## config.mk

```make
export PLATFORM = ihp-sg13g2
export DESIGN_NAME = cook_timer
export DESIGN_NICKNAME = d
export VERILOG_FILES = /design/src/rtl/cook_timer.sv
export SDC_FILE = /design/constraint.sdc
export NUM_CORES = 1
export LEC_CHECK = 0
export BUFFER_PORTS_ARGS = -buffer_cell sg13g2_buf_2
export CORE_MARGIN = 24
export CORE_UTILIZATION = 51
export CTS_BUF_LIST = sg13g2_buf_8
export DETAILED_ROUTE_END_ITERATION = 8
export PLACE_DENSITY_LB_ADDON = 0.2
export SETUP_SLACK_MARGIN = 0.4
export SYNTH_ARGS = -nofsm -noshare
export SYNTH_HDL_FRONTEND = slang
export SYNTH_SLANG_ARGS = --single-unit
```

## constraint.sdc

```tcl
create_clock -name clk -period 1.5 [get_ports clk]
set_input_delay 0.075 -clock clk [delete_from_list [all_inputs] [get_ports clk]]
set_output_delay 0.075 -clock clk [all_outputs]
set_load 0.1 [all_outputs]
```

## src/rtl/cook_timer.sv

```systemverilog
// cook_timer: MM:SS BCD cook-time register for the microwave controller.
// Digits are keyed in from the right while the magnetron is off. While it is on,
// the time counts down once every TICKS_PER_SEC clocks. timer_done is raised on
// the edge that reaches 00:00.
module cook_timer #(
  parameter int TICKS_PER_SEC = 100
) (
  input  logic       clk,
  input  logic       resetn,
  input  logic       clearn,
  input  logic       mag_on,
  input  logic       keypad_valid,
  input  logic [3:0] keypad_digit,
  output logic [3:0] min_tens,
  output logic [3:0] min_units,
  output logic [3:0] sec_tens,
  output logic [3:0] sec_units,
  output logic       time_zero,
  output logic       timer_done
);

  localparam int PW = (TICKS_PER_SEC > 2) ? $clog2(TICKS_PER_SEC) : 1;
  localparam logic [PW-1:0] PSC_LAST = PW'(TICKS_PER_SEC - 1);

  logic [3:0]    mt_q, mu_q, st_q, su_q;
  logic [3:0]    mt_d, mu_d, st_d, su_d;
  logic [PW-1:0] psc_q, psc_d;
  logic          done_q, done_d;

  logic digits_zero;
  logic count_en;
  logic tick;
  logic key_ok;

  assign digits_zero = (mt_q == 4'd0) && (mu_q == 4'd0) && (st_q == 4'd0) && (su_q == 4'd0);
  // The prescaler only runs while cooking and not yet expired.
  assign count_en    = mag_on && !done_q;
  assign tick        = count_en && (psc_q == PSC_LAST);
  // Keys are ignored while cooking; codes above 9 are not digits.
  assign key_ok      = !mag_on && keypad_valid && (keypad_digit <= 4'd9);

  // Next-state: countdown/expiry takes precedence, otherwise keypad shift-in.
  always_comb begin
    mt_d   = mt_q;
    mu_d   = mu_q;
    st_d   = st_q;
    su_d   = su_q;
    psc_d  = psc_q;
    done_d = done_q;
    if (count_en) begin
      if (digits_zero) begin
        // Started at 00:00: expire immediately, prescaler parked at 0.
        done_d = 1'b1;
        psc_d  = '0;
      end else if (tick) begin
        psc_d = '0;
        if (su_q != 4'd0) begin
          su_d = su_q - 4'd1;
        end else if (st_q != 4'd0) begin
          st_d = st_q - 4'd1;
          su_d = 4'd9;
        end else begin
          // Minutes are nonzero here because the digits are not all zero.
          st_d = 4'd5;
          su_d = 4'd9;
          if (mu_q != 4'd0) begin
            mu_d = mu_q - 4'd1;
          end else begin
            mu_d = 4'd9;
            mt_d = mt_q - 4'd1;
          end
        end
        // Expiry on the same edge that lands on 00:00.
        done_d = (mt_d == 4'd0) && (mu_d == 4'd0) && (st_d == 4'd0) && (su_d == 4'd0);
      end else begin
        psc_d = psc_q + 1'b1;
      end
    end else if (key_ok) begin
      mt_d   = mu_q;
      mu_d   = st_q;
      st_d   = su_q;
      su_d   = keypad_digit;
      done_d = 1'b0;
    end
  end

  // State register: reset beats front-panel clear beats normal update.
  always_ff @(posedge clk) begin
    if (!resetn || !clearn) begin
      mt_q   <= 4'd0;
      mu_q   <= 4'd0;
      st_q   <= 4'd0;
      su_q   <= 4'd0;
      psc_q  <= '0;
      done_q <= 1'b0;
    end else begin
      mt_q   <= mt_d;
      mu_q   <= mu_d;
      st_q   <= st_d;
      su_q   <= su_d;
      psc_q  <= psc_d;
      done_q <= done_d;
    end
  end

  assign min_tens   = mt_q;
  assign min_units  = mu_q;
  assign sec_tens   = st_q;
  assign sec_units  = su_q;
  assign time_zero  = digits_zero;
  assign timer_done = done_q;

endmodule
```

=== Word-level counts from Yosys, hierarchy flattened ===
Cells that the tools add are included.

* $add $sub $neg: 5
* $lt $le $gt $ge: 1
* Equal/unequal tests: 4
* Mux-type cells: 43
* Reductions and logical operators: 29

{| class="wikitable"
|+ Operator list
! cell !! number
|-
| two-way mux 4 bit || 37
|-
| zero test 4 bit || 8
|-
| subtractor 4 x 1 -> 4 bit, second input constant || 4
|-
| two-way mux 7 bit || 2
|-
| nonzero test 4 bit || 3
|-
| logical AND 1 bit || 10
|-
| adder 7 x 1 -> 7 bit, second input constant || 1
|-
| equality test 7 bit, second input constant || 1
|-
| <= comparator 4 bit, second input constant || 1
|-
| zero test 1 bit || 4
|-
| two-way mux 1 bit || 4
|-
| != test 3 x 2 -> 1 bit, second input constant || 1
|-
| AND reduction 3 bit || 1
|-
| != test 2 x 1 -> 1 bit, second input constant || 1
|-
| != test 2 bit, second input constant || 1
|-
| AND reduction 2 bit || 1
|-
| nonzero test 2 bit || 1
|-
| logical OR 1 bit || 1
|}

* Bits in registers: 24
* Bits of input ports: 9
* Output and inout bits: 18
* Word-level logic and storage cells: 88

=== Longest topological paths before layout ===
Gate-level depths: netlist of run 1.

* Word-level depth: 14
* Depth in mapped cells: 9
* Mapped depth without buffers: 6

=== Worst setup path before layout of run 1 ===
OpenSTA, ideal clock, no wires.

* Kind: register -> register
* Start point: register su_q[0], in the netlist sec_units[0]
* End point: register psc_q[0]
* Library setup time: 0.126 ns
* Arrival: 2.035 ns
* Data required time: 1.374 ns
* Path slack: -0.661 ns
* Cell stages (with the launch flop): 8
* Path buffers: 1
* Period minus slack after synthesis: 2.161 ns
* Cells stage by stage: dfrbpq_1 or4_1 buf_1 nor2_1 nand3_1 nor2_1 or3_1 a21oi_1

* Cells in the longest elaborated chain, start to end: 3

{| class="wikitable"
|+ Ends and longest elaborated chain
! what !! line !! source
|-
| from (decl) || 25 || <nowiki>logic [3:0] mt_q, mu_q, st_q, su_q;</nowiki>
|-
| from (signal assigned) || 100 || <nowiki>su_q <= su_d;</nowiki>
|-
| zero test 4 bit || 35 || <nowiki>assign digits_zero = (mt_q == 4'd0) && (mu_q == 4'd0) && (st_q == 4'd0) && (su_q == 4'd0);</nowiki>
|-
| logical AND 1 bit || 35 ||
|-
| via time_zero || 18 || <nowiki>output logic time_zero,</nowiki>
|-
| two-way mux 7 bit || 51 || <nowiki>if (digits_zero) begin</nowiki>
|-
| to (signal assigned) || 101 || <nowiki>psc_q <= psc_d;</nowiki>
|-
| to (decl) || 27 || <nowiki>logic [PW-1:0] psc_q, psc_d;</nowiki>
|}

The timed path passes the listed nets, and every way through them passes these cells.
A chain may end at the register's enable or synchronous reset.

=== Final worst setup path of run 1 ===
* Start point: register st_q[3], in the netlist sec_tens[3]
* End point: register st_q[0], in the netlist sec_tens[0]

* Cells in the longest elaborated chain, start to end: 9
* Elaborated cells between the ends (all ways): 14
* Those cells by class: eq/ne: 1; mux: 8; reduce/logical: 5

{| class="wikitable"
|+ Ends and longest elaborated chain
! what !! line !! source
|-
| from (decl) || 25 ||
|-
| from (signal assigned) || 99 || <nowiki>st_q <= st_d;</nowiki>
|-
| nonzero test 4 bit || 59 || <nowiki>end else if (st_q != 4'd0) begin</nowiki>
|-
| two-way mux 4 bit || 59 ||
|-
| two-way mux 4 bit || 57 || <nowiki>if (su_q != 4'd0) begin</nowiki>
|-
| two-way mux 4 bit || 55 || <nowiki>end else if (tick) begin</nowiki>
|-
| two-way mux 4 bit || 51 ||
|-
| two-way mux 4 bit || 50 || <nowiki>if (count_en) begin</nowiki>
|-
| two-way mux 4 bit || 55 ||
|-
| two-way mux 4 bit || 51 ||
|-
| two-way mux 4 bit || 50 ||
|}

Parallel ways exist; a longest one is shown, timed or not. The select of a mux whose other input is x is not followed.

==> metrics.md, run 1 <==
| Metric | Value |
|---|---|
| Hold Path Class | `primary input to register` |
| Core Footprint | `5380 µm²` |
| DRT iter0 DRCs | `193` |
| Finish-stage setup viols | `0` |
| Largest family of logic cells by synthesized area | `simple AND/OR/NAND/NOR gates` |
| Ant diodes | `0` |
| PwrDens | `401 nW/µm²` |
| CTS tree | `built` |
| Num ports | `27` |
| Row count | `19` |
| Worst Reg-to-Reg Cells | `8` |
| GPL Wtd Cong | `0.479` |
| Initial core utilization | `0.532` |
| # DRC | `0` |
| Sequential fraction of the synthesis area | `0.411` |
| Sw frac | `0.205` |
| Vias/cell | `5.68` |
| Setup WS pre-CTS | `0.00344 ns` |
| Arrival time worst endpoint | `1.38 ns` |
| Fin crit period | `1.36 ns` |
| Maximum VDD drop | `6.09 mV` |
| Metal3 WL | `2520 µm` |
| Post-Syn Instances | `204` |
| Routed Antenna Nets | `0` |
| Pint | `1.23 mW` |
| Max-fanout violation count | `0` |
| Outcome | `finished, final reports clean` |
| XOR/XNOR Fraction of Synth Area | `0.0355` |
| Fin Clk Skew | `0.00262 ns` |
| Routed length on Metal4 | `452 µm` |
| Pin count of the biggest net entering global routing | `9` |
| Critical Path End Type | `register` |
| Max-slew violations | `0` |
| Initial antenna violation count | `0` |
| Syn avg cell area | `14.0 µm²` |
| Critical-path cell list | `or4_1, nor4_2, nand4_1, buf_1, and2_2, buf_8, a221oi_1, nor3_1` |
| RSZ-0062 raised after global routing | `yes` |
| GRT overflow | `0` |
| Fmax | `736 MHz` |
| Max-cap viol count | `0` |
| WL/cell | `21.6 µm` |
| Max Buffers Root-to-Sink | `2` |
| Nets | `314` |
| PnR worst setup slack | `0.141 ns` |
| Clock Tree Root | `buf_8` |
| Clock transition at the registers of the reported paths | `0.03 ns` |
| Port buffer count | `26` |
| Final hold vios | `0` |
| Sink Count | `24` |
| Tap cells | `0` |
| Switching pwr | `0.318 mW` |
| Post-synthesis mux area share | `0.00697` |
| Fillcell total | `284` |
| Vias in the first global route | `1,640` |
| First-pass GRT wire length | `10,300 µm` |
| WL final | `6620 µm` |
| Detailed Routing Iterations Pass 1 | `4` |
| Vias | `1,738` |
| Fin util | `0.718` |
| Crit-path max FO | `5` |
| Simple-gate share of the synthesized area | `0.314` |
| CTS Hold Bufs | `0` |
| WL Metal2 | `3640 µm` |
| Mapped cell area | `2860 µm²` |
| Relative slew slack | `0.896` |
| Area Overhead vs Synth | `34.9%` |
| Clock latency at the later pin of the worst-skew pair | `0.14 ns` |
| Die height | `123 µm` |
| Slowest cell on crit path | `or4_1` |
| Startpoint Class | `register` |
| Library cells used by synthesis | `31` |
| Leakage power | `115 nW` |
| Hold depth | `3` |
| Synth top area share | `0.411` |
| Logic pwr share | `0.163` |
| Seq pwr share | `0.569` |
| CP required | `1.52 ns` |
| CTS buffer count | `5` |
| H-tree depth | `2` |
| Share of cells above drive strength 1 | `0.245` |
| Yosys reg bits | `24` |
| Critical path class | `register to register` |
| Synth warn | `1` |
| Post-synthesis compound-gate area fraction | `0.171` |
| Slew of the pin with the lowest slew margin | `0.262 ns` |
| Final period util | `0.906` |
| Largest stage delay, worst path | `0.23 ns` |
| Clock share of power | `0.267` |
| Synth area leaders | `dfrbpq_1 41%, nand2_1 8.9%, a21oi_1 8.2%` |
| Width of the chip | `123 µm` |
| Post-detail-place hpwl | `4710 µm` |
| Yosys top cell by area | `dfrbpq_1` |
| Die area | `15,100 µm²` |
| Overall routing resource usage | `0.0601` |
[per-layer routing]
metal	vias up	track usage	share of wire
Metal1	903	-	-
Metal2	753	0.170	0.55
Metal3	82	0.0811	0.38
Metal4	0	0	0.068
Metal5	-	0	0
[kinds of logic (layout without fill, tap and decap cells)]
logic type / Yosys count / in the layout
multiplexers: 1 / 1
AND/OR/NAND/NOR: 103 / 103
AO/OA/AOI/OAI: 52 / 52
XOR/XNOR: 7 / 7
buffers and inverters: 16 / 95
other: 1 / 24
flip-flops: 24 / 24
[timing repair]
action,CTS,global route
setup endpoints to repair,25,25
pin swaps,21,16
cloned,0,0
setup buffers,22,8
gates resized for setup,20,6
[power groups by stage]
stage / registers, mW / logic [mW] / clock network (mW)
finish: 0.882 / 0.253 / 0.414
global route: 0.882 / 0.273 / 0.458
CTS: 0.882 / 0.230 / 0.425
detailed placement: 0.891 / 0.193 / 0
global placement: 0.891 / 0.191 / 0
floorplan: 0.915 / 0.129 / 0
[layout make-up]
class                      count  area (µm²)  share of cell area
clock inverter                 3        16.3             0.00423
tie                           24         174              0.0451
clock buffer                   5         118              0.0305
multi-input combinational    163        1570               0.408
sequential                    24        1190               0.309
inverter                       6        32.7             0.00845
timing repair buffer          81         755               0.195
[state kept, by name, summed over array words and instances (netlist names)]
name	count
min_units	4
sec_tens	4
sec_units	4
min_tens	4
psc_q	7
timer_done	1
[placed cells by master, fill, tap and decap left out, types with 4 or more instances in the layout]
cell and count:
xor2_1 4, dfrbpq_1 15, o21ai_1 21, nor3_1 9, dfrbpq_2 9, buf_2 35, a21oi_2 4, nand2_2 8
buf_1 38, nand3_1 9, tiehi 24, buf_8 10, nand2b_1 8, and2_1 4, nor2_1 16, inv_1 9
or2_1 4, nand2_1 27, a21oi_1 22
[worst max-delay path, delay by kind of cell (launching register included)]
kind            cells  cell delay [ns]
flops               1             0.18
buf+inv             2             0.20
compound gates      1             0.13
simple gates        5             0.73
[path summary, 6_finish.rpt]
check                      startpoint                         to  slack [ns]
min                   keypad_digit[0]  sec_units[0]$_SDFFE_PP0P_        0.17
max reg2reg  sec_tens[3]$_SDFFE_PP0P_   sec_tens[0]$_SDFFE_PP0P_        0.14
max          sec_tens[3]$_SDFFE_PP0P_   sec_tens[0]$_SDFFE_PP0P_        0.14
min reg2reg     psc_q[2]$_SDFFE_PP0P_      psc_q[2]$_SDFFE_PP0P_        0.34
[synth_stat cells]
| master | number |
|---|---|
| nand2_1 | 35 |
| a21oi_1 | 26 |
| dfrbpq_1 | 24 |
| o21ai_1 | 21 |
| nor2_1 | 17 |
| nor3_1 | 10 |
| nand3_1 | 9 |
| nand2b_1 | 8 |
| buf_1 | 6 |
| inv_1 | 6 |
| and2_1 | 5 |
| or2_1 | 4 |
| xor2_1 | 4 |
| nand4_1 | 3 |
| xnor2_1 | 3 |
| a221oi_1 | 2 |
| a22oi_1 | 2 |
| and3_1 | 2 |
| nor2b_1 | 2 |
| nor4_1 | 2 |
| nor4_2 | 2 |
| or4_1 | 2 |
| a21o_1 | 1 |
| buf_16 | 1 |
| buf_2 | 1 |
| buf_4 | 1 |
| buf_8 | 1 |
| mux2_2 | 1 |
| nand3b_1 | 1 |
| or3_1 | 1 |
| tiehi | 1 |
[through the flow]
stage               power (mW)  TNS, ns  hold slack (ns)  area, µm²  std cells
floorplan                 1.04   -0.291            0.231       3100        227
global placement          1.08        0            0.307       3370        268
detailed placement        1.08        0            0.318       3370        268
CTS                       1.54        0            0.160       3770        298
global route              1.61        0            0.190       3860        306
finish                    1.55        0            0.171       3860        306
No activity file was read; power rests on OpenSTA's default activity.
==> run 2, diff against run 1 <==
- MAX_ROUTING_LAYER: not set -> Metal4
==> metrics.md, run 2 (synthesis gave the netlist of run 1 again) <==
| Metric | Value |
|---|---|
| Outcome | `finished, final reports clean` |
| WL final | `6580 µm (-0.57%)` |
| Crit path from | `sec_tens[1]$_SDFFE_PP0P_` |
| Nets | `314 (unchanged)` |
| Min-delay src | `keypad_digit[0]` |
| Placed cells | `268 (unchanged)` |
| Vias | `1,719 (-1.1%)` |
| Final period util | `0.903 (-0.00327)` |
| Clock Tree Root | `buf_8` |
| Initial antenna violation count | `0 (unchanged)` |
| Max-fanout violation count | `0 (unchanged)` |
| Width of the chip | `123 µm (unchanged)` |
| First-pass GRT wire length | `10,400 µm (+0.21%)` |
| Top reg by flops | `psc_q` |
| Tap cells | `0 (unchanged)` |
| Row count | `19 (unchanged)` |
| CP required | `1.52 ns (about the same)` |
| Max-cap viol count | `0 (unchanged)` |
| Area Overhead vs Synth | `34.9% (unchanged)` |
| Initial core utilization | `0.532 (unchanged)` |
| Max Buffers Root-to-Sink | `2 (unchanged)` |
| Share of cells above drive strength 1 | `0.245 (unchanged)` |
| Relative slew slack | `0.898 (+0.00244)` |
| RSZ-0062 raised after global routing | `yes` |
| Non-filler instance count after layout | `306 (unchanged)` |
| Startpoint Class | `register` |
| Vias in the first global route | `1,656 (+0.98%)` |
| H-tree depth | `2 (unchanged)` |
| Arrival time worst endpoint | `1.37 ns (about the same)` |
| Die height | `123 µm (unchanged)` |
| Finish-stage setup viols | `0 (unchanged)` |
| Leakage power | `115 nW (unchanged)` |
| CTS buffer count | `5 (unchanged)` |
| Hold Path Class | `primary input to register` |
| DRT iter0 DRCs | `176 (-8.8%)` |
| CTS tree | `built` |
| PwrDens | `402 nW/µm² (about the same)` |
| Fin crit period | `1.35 ns (-0.00491 ns)` |
| Buf+Inv Stages, Crit Path | `2 (unchanged)` |
| Clock transition at the registers of the reported paths | `0.03 ns (about the same)` |
| Critical path class | `register to register` |
| Slowest cell on crit path | `or4_1` |
| Worst r2r src | `sec_tens[1]$_SDFFE_PP0P_` |
| Core Footprint | `5380 µm² (unchanged)` |
| WL/cell | `21.5 µm (-0.57%)` |
| Slew of the pin with the lowest slew margin | `0.255 ns (-0.00613 ns)` |
| Clock latency at the later pin of the worst-skew pair | `0.14 ns (about the same)` |
| Die area | `15,100 µm² (unchanged)` |
| GPL Wtd Cong | `0.590 (+23%)` |
| Sink Count | `24 (unchanged)` |
| Vias/cell | `5.62 (-1.1%)` |
| Post-detail-place hpwl | `4710 µm (unchanged)` |
| Critical Path End Type | `register` |
| Critical-path cell list | `or4_1, nor4_2, nand4_1, buf_1, and2_2, buf_8, a221oi_1, nor3_1` |
| Commonest cells after routing, fill and taps aside | `38 x buf_1, 35 x buf_2, 27 x nand2_1` |
| Largest stage delay, worst path | `0.23 ns (about the same)` |
| Leading cell type in the layout, fill and taps excluded | `buf_1` |
| Fmax | `738 MHz (+0.36%)` |
| Detailed Routing Iterations Pass 1 | `4 (unchanged)` |
| GRT overflow | `0 (unchanged)` |
| Max FFs per register | `7 (unchanged)` |
| Routed Antenna Nets | `0 (unchanged)` |
| Max-slew violations | `0 (unchanged)` |
| Fillcell total | `284 (unchanged)` |
| Ant diodes | `0 (unchanged)` |
| Setup TNS Final | `0 ns (unchanged)` |
| Crit-path max FO | `5 (unchanged)` |
| Crit-path leading delay family | `simple AND/OR/NAND/NOR gates` |
| # DRC | `0 (unchanged)` |
| Fin Clk Skew | `0.00171 ns (-0.000909 ns)` |
| Overall routing resource usage | `0.0834 (+0.0234)` |
| Final hold vios | `0 (unchanged)` |
| Maximum VDD drop | `6.13 mV (+0.59%)` |
| Pin count of the biggest net entering global routing | `9 (unchanged)` |
| Num ports | `27 (unchanged)` |
| Port buffer count | `26 (unchanged)` |
==> run 2: cell counts in the layout (fill, tap and decap cells not counted) <==
No cell type changed its count.
==> run 2: layout make-up <==
type	count	area, µm²	area share
clock buffer	5	118	0.0305
clock inverter	3	16.3	0.00423
inverter	6	32.7	0.00845
multi-input combinational	163	1570	0.408
sequential	24	1190	0.309
tie	24	174	0.0451
timing repair buffer	81	755	0.195
==> run 2: where the power goes <==
| group | total (mW) | internal [mW] | switching, mW |
|---|---|---|---|
| logic | 0.253 | 0.101 | 0.152 |
| clock network | 0.415 | 0.252 | 0.163 |
| registers | 0.882 | 0.878 | 0.00386 |
==> run 2: per-layer routing <==
metal   vias up  routed length, µm  GRT usage
Metal1      905                  -          -
Metal2      747               3680      0.167
Metal3       67               2500     0.0829
Metal4        0                395          0
Metal5        -                  0          -
==> run 2: worst paths after layout <==
check	end	slack, ns	cells past startpoint
max	sec_tens[0]$_SDFFE_PP0P_	0.15	8
min reg2reg	psc_q[2]$_SDFFE_PP0P_	0.34	2
min	sec_units[0]$_SDFFE_PP0P_	0.17	3
max reg2reg	sec_tens[0]$_SDFFE_PP0P_	0.15	8
==> run 2: timing repair <==
action                                  CTS  global route
pin swaps                                21            16
resized for setup                        20             6
endpoints found under the setup margin   25            25
gates cloned                              0             0
setup buffers                            22             8
hold buffers                              0             0
==> run 2: worst min-delay path, stage by stage <==
cell	delay, ns
buf_2	0.06
a21oi_1	0.07
a221oi_1	0.07
==> run 2: through the flow <==
| step | cell area, µm² | power (mW) | hold WS (ns) | setup slack [ns] | utilization |
|---|---|---|---|---|---|
| 2_1_floorplan | 3100 | 1.04 | 0.231 | -0.190 | - |
| 3_3_place_gp | 3370 | 1.08 | 0.307 | 0.0371 | 0.628 |
| 3_5_place_dp | 3370 | 1.08 | 0.318 | 0.00344 | 0.628 |
| 4_1_cts | 3770 | 1.54 | 0.160 | 0.0969 | 0.701 |
| 5_1_grt | 3860 | 1.61 | 0.191 | 0.0579 | 0.718 |
| 6_report | 3860 | 1.55 | 0.171 | 0.146 | 0.718 |
==> run 3, diff against run 2 <==
==> constraint.sdc (replaced) <==
create_clock -name clk -period 1.5 [get_ports clk]
set_input_delay 0.45 -clock clk [delete_from_list [all_inputs] [get_ports clk]]
set_output_delay 0.45 -clock clk [all_outputs]
set_load 0.1 [all_outputs]
==> metrics.md, run 3 (synthesis gave the netlist of run 1 again) <==
| Metric | Value |
|---|---|
| Leakage power | `106 nW (-7.7%)` |
| Initial core utilization | `0.532 (unchanged)` |
| Commonest cells after routing, fill and taps aside | `34 x buf_1, 26 x buf_2, 25 x buf_8` |
| Slew of the pin with the lowest slew margin | `0.257 ns (+0.00154 ns)` |
| Sink Count | `24 (unchanged)` |
| Relative slew slack | `0.898 (about the same)` |
| DRT iter0 DRCs | `166 (-5.7%)` |
| Fmax | `642 MHz (-13%)` |
| Worst Reg-to-Reg Cells | `10 (+2)` |
| Tap cells | `0 (unchanged)` |
| PnR worst setup slack | `-0.0579 ns (-0.204 ns)` |
| Leading cell type in the layout, fill and taps excluded | `buf_1` |
| WL/cell | `23.5 µm (+9.3%)` |
| Width of the chip | `123 µm (unchanged)` |
| # DRC | `0 (unchanged)` |
| Startpoint Class | `register` |
| Final period util | `1.04 (+0.136)` |
| GPL Wtd Cong | `0.618 (+4.8%)` |
| Routed length on Metal4 | `605 µm (+53%)` |
| Uppermost layer routed | `Metal4` |
| Share of cells above drive strength 1 | `0.319 (+0.0744)` |
| Area Overhead vs Synth | `50.4%` |
| CTS tree | `built` |
| Port buffer count | `26 (unchanged)` |
| Arrival time worst endpoint | `1.11 ns (-0.26 ns)` |
| PnR Total Power | `1.59 mW (+2.7%)` |
| Final hold vios | `0 (unchanged)` |
| Outcome | `finished, violations left` |
| Clock transition at the registers of the reported paths | `0.03 ns (about the same)` |
| Fin Clk Skew | `0.00410 ns (+0.00239 ns)` |
| Post-detail-place hpwl | `4720 µm (+0.13%)` |
| Routed Antenna Nets | `0 (unchanged)` |
| Max-slew violations | `0 (unchanged)` |
| Fin crit period | `1.56 ns (+0.204 ns)` |
| Nets | `321 (+2.2%)` |
| Hold depth | `2 (-1)` |
| Hold Path Class | `register to register` |
| Metal3 WL | `3020 µm (+21%)` |
| CTS Hold Bufs | `0 (unchanged)` |
| Critical Path End Type | `output port` |
| PwrDens | `370 nW/µm² (-7.9%)` |
| Pin count of the biggest net entering global routing | `9 (unchanged)` |
| Min-delay src | `psc_q[2]$_SDFFE_PP0P_` |
| WL final | `7360 µm (+12%)` |
| Critical path class | `register to output port` |
| Ant diodes | `0 (unchanged)` |
| Crit-path max FO | `2 (-3)` |
| Failing checks | `negative setup slack` |
| Top reg by flops | `psc_q` |
| Max Buffers Root-to-Sink | `2 (unchanged)` |
| RSZ-0062 raised after global routing | `yes` |
| Vias in the first global route | `1,817 (+9.7%)` |
| Flop-to-flop setup slack | `0.04 ns (-0.11 ns)` |
| Finish-stage setup viols | `1 (+1)` |
| Overall routing resource usage | `0.0901 (+0.00666)` |
| Clock latency at the later pin of the worst-skew pair | `0.15 ns (about the same)` |
| Die area | `15,100 µm² (unchanged)` |
| Die height | `123 µm (unchanged)` |
| Row count | `19 (unchanged)` |
| Clock Tree Root | `buf_8` |
| Initial antenna violation count | `0 (unchanged)` |
| Vias/cell | `5.89 (+4.8%)` |
| Num ports | `27 (unchanged)` |
| Max-fanout violation count | `0 (unchanged)` |
| WL Metal2 | `3740 µm (+1.4%)` |
| CTS buffer count | `5 (unchanged)` |
| Vias | `1,843 (+7.2%)` |
| Crit path from | `sec_tens[3]$_SDFFE_PP0P_` |
| Maximum VDD drop | `6.01 mV (-1.8%)` |
| Core Footprint | `5380 µm² (unchanged)` |
| Max FFs per register | `7 (unchanged)` |
| Max-cap viol count | `0 (unchanged)` |
| Detailed Routing Iterations Pass 1 | `4 (unchanged)` |
| Worst r2r src | `sec_tens[3]$_SDFFE_PP0P_` |
| CP required | `1.05 ns (-0.47 ns)` |
| H-tree depth | `2 (unchanged)` |
| Fin util | `0.801 (+0.0823)` |
| First-pass GRT wire length | `11,300 µm (+8.6%)` |
| GRT overflow | `0 (unchanged)` |
## run 3: path summary, 6_finish.rpt
check | to
setup / recovery | time_zero
hold / removal | psc_q[2]$_SDFFE_PP0P_
setup reg to reg | min_units[0]$_SDFFE_PP0P_
hold reg to reg | psc_q[2]$_SDFFE_PP0P_
## run 3: metrics by stage
step	hold slack [ns]	cell area, µm²	setup slack (ns)	TNS, ns	instances
floorplan	0.297	3090	-0.273	-0.658	227
CTS	0.330	4180	-0.0577	-0.0577	305
finish	0.331	4310	-0.0579	-0.0579	313
global route	0.367	4310	-0.123	-0.213	313
global placement	0.321	3470	0.0363	0	278
detailed placement	0.318	3470	0.0186	0	278
## run 3: layer usage
metal,vias up,global-route usage
Metal1,917,-
Metal2,831,0.165
Metal3,95,0.0970
Metal4,0,0.00574
Metal5,-,-
## run 3: power by group
group	internal [mW]	switching, mW
Sequential	0.878	0.00465
Clock	0.252	0.170
Combinational	0.126	0.161
## run 3: critical path, cell delays in order (launching register included)
cell	delay, ns
dfrbpq_2	0.19
or4_1	0.22
nor4_2	0.14
nand3_1	0.15
nor2_2	0.14
buf_16	0.12
## run 3: cell type report
type / instances / area [µm²]
Clock buffer: 5 / 118
Inverter: 6 / 38.1
Timing Repair Buffer: 88 / 1130
Sequential cell: 24 / 1190
Clock inverter: 3 / 16.3
Multi-Input combinational cell: 163 / 1630
Fill cell: 223 / 1070
Tie cell: 24 / 174
## run 3: what timing repair did
item,in CTS,in global routing
gates resized for setup,73,15
pin swaps,30,13
setup buffers,19,8
setup endpoints to repair,37,32
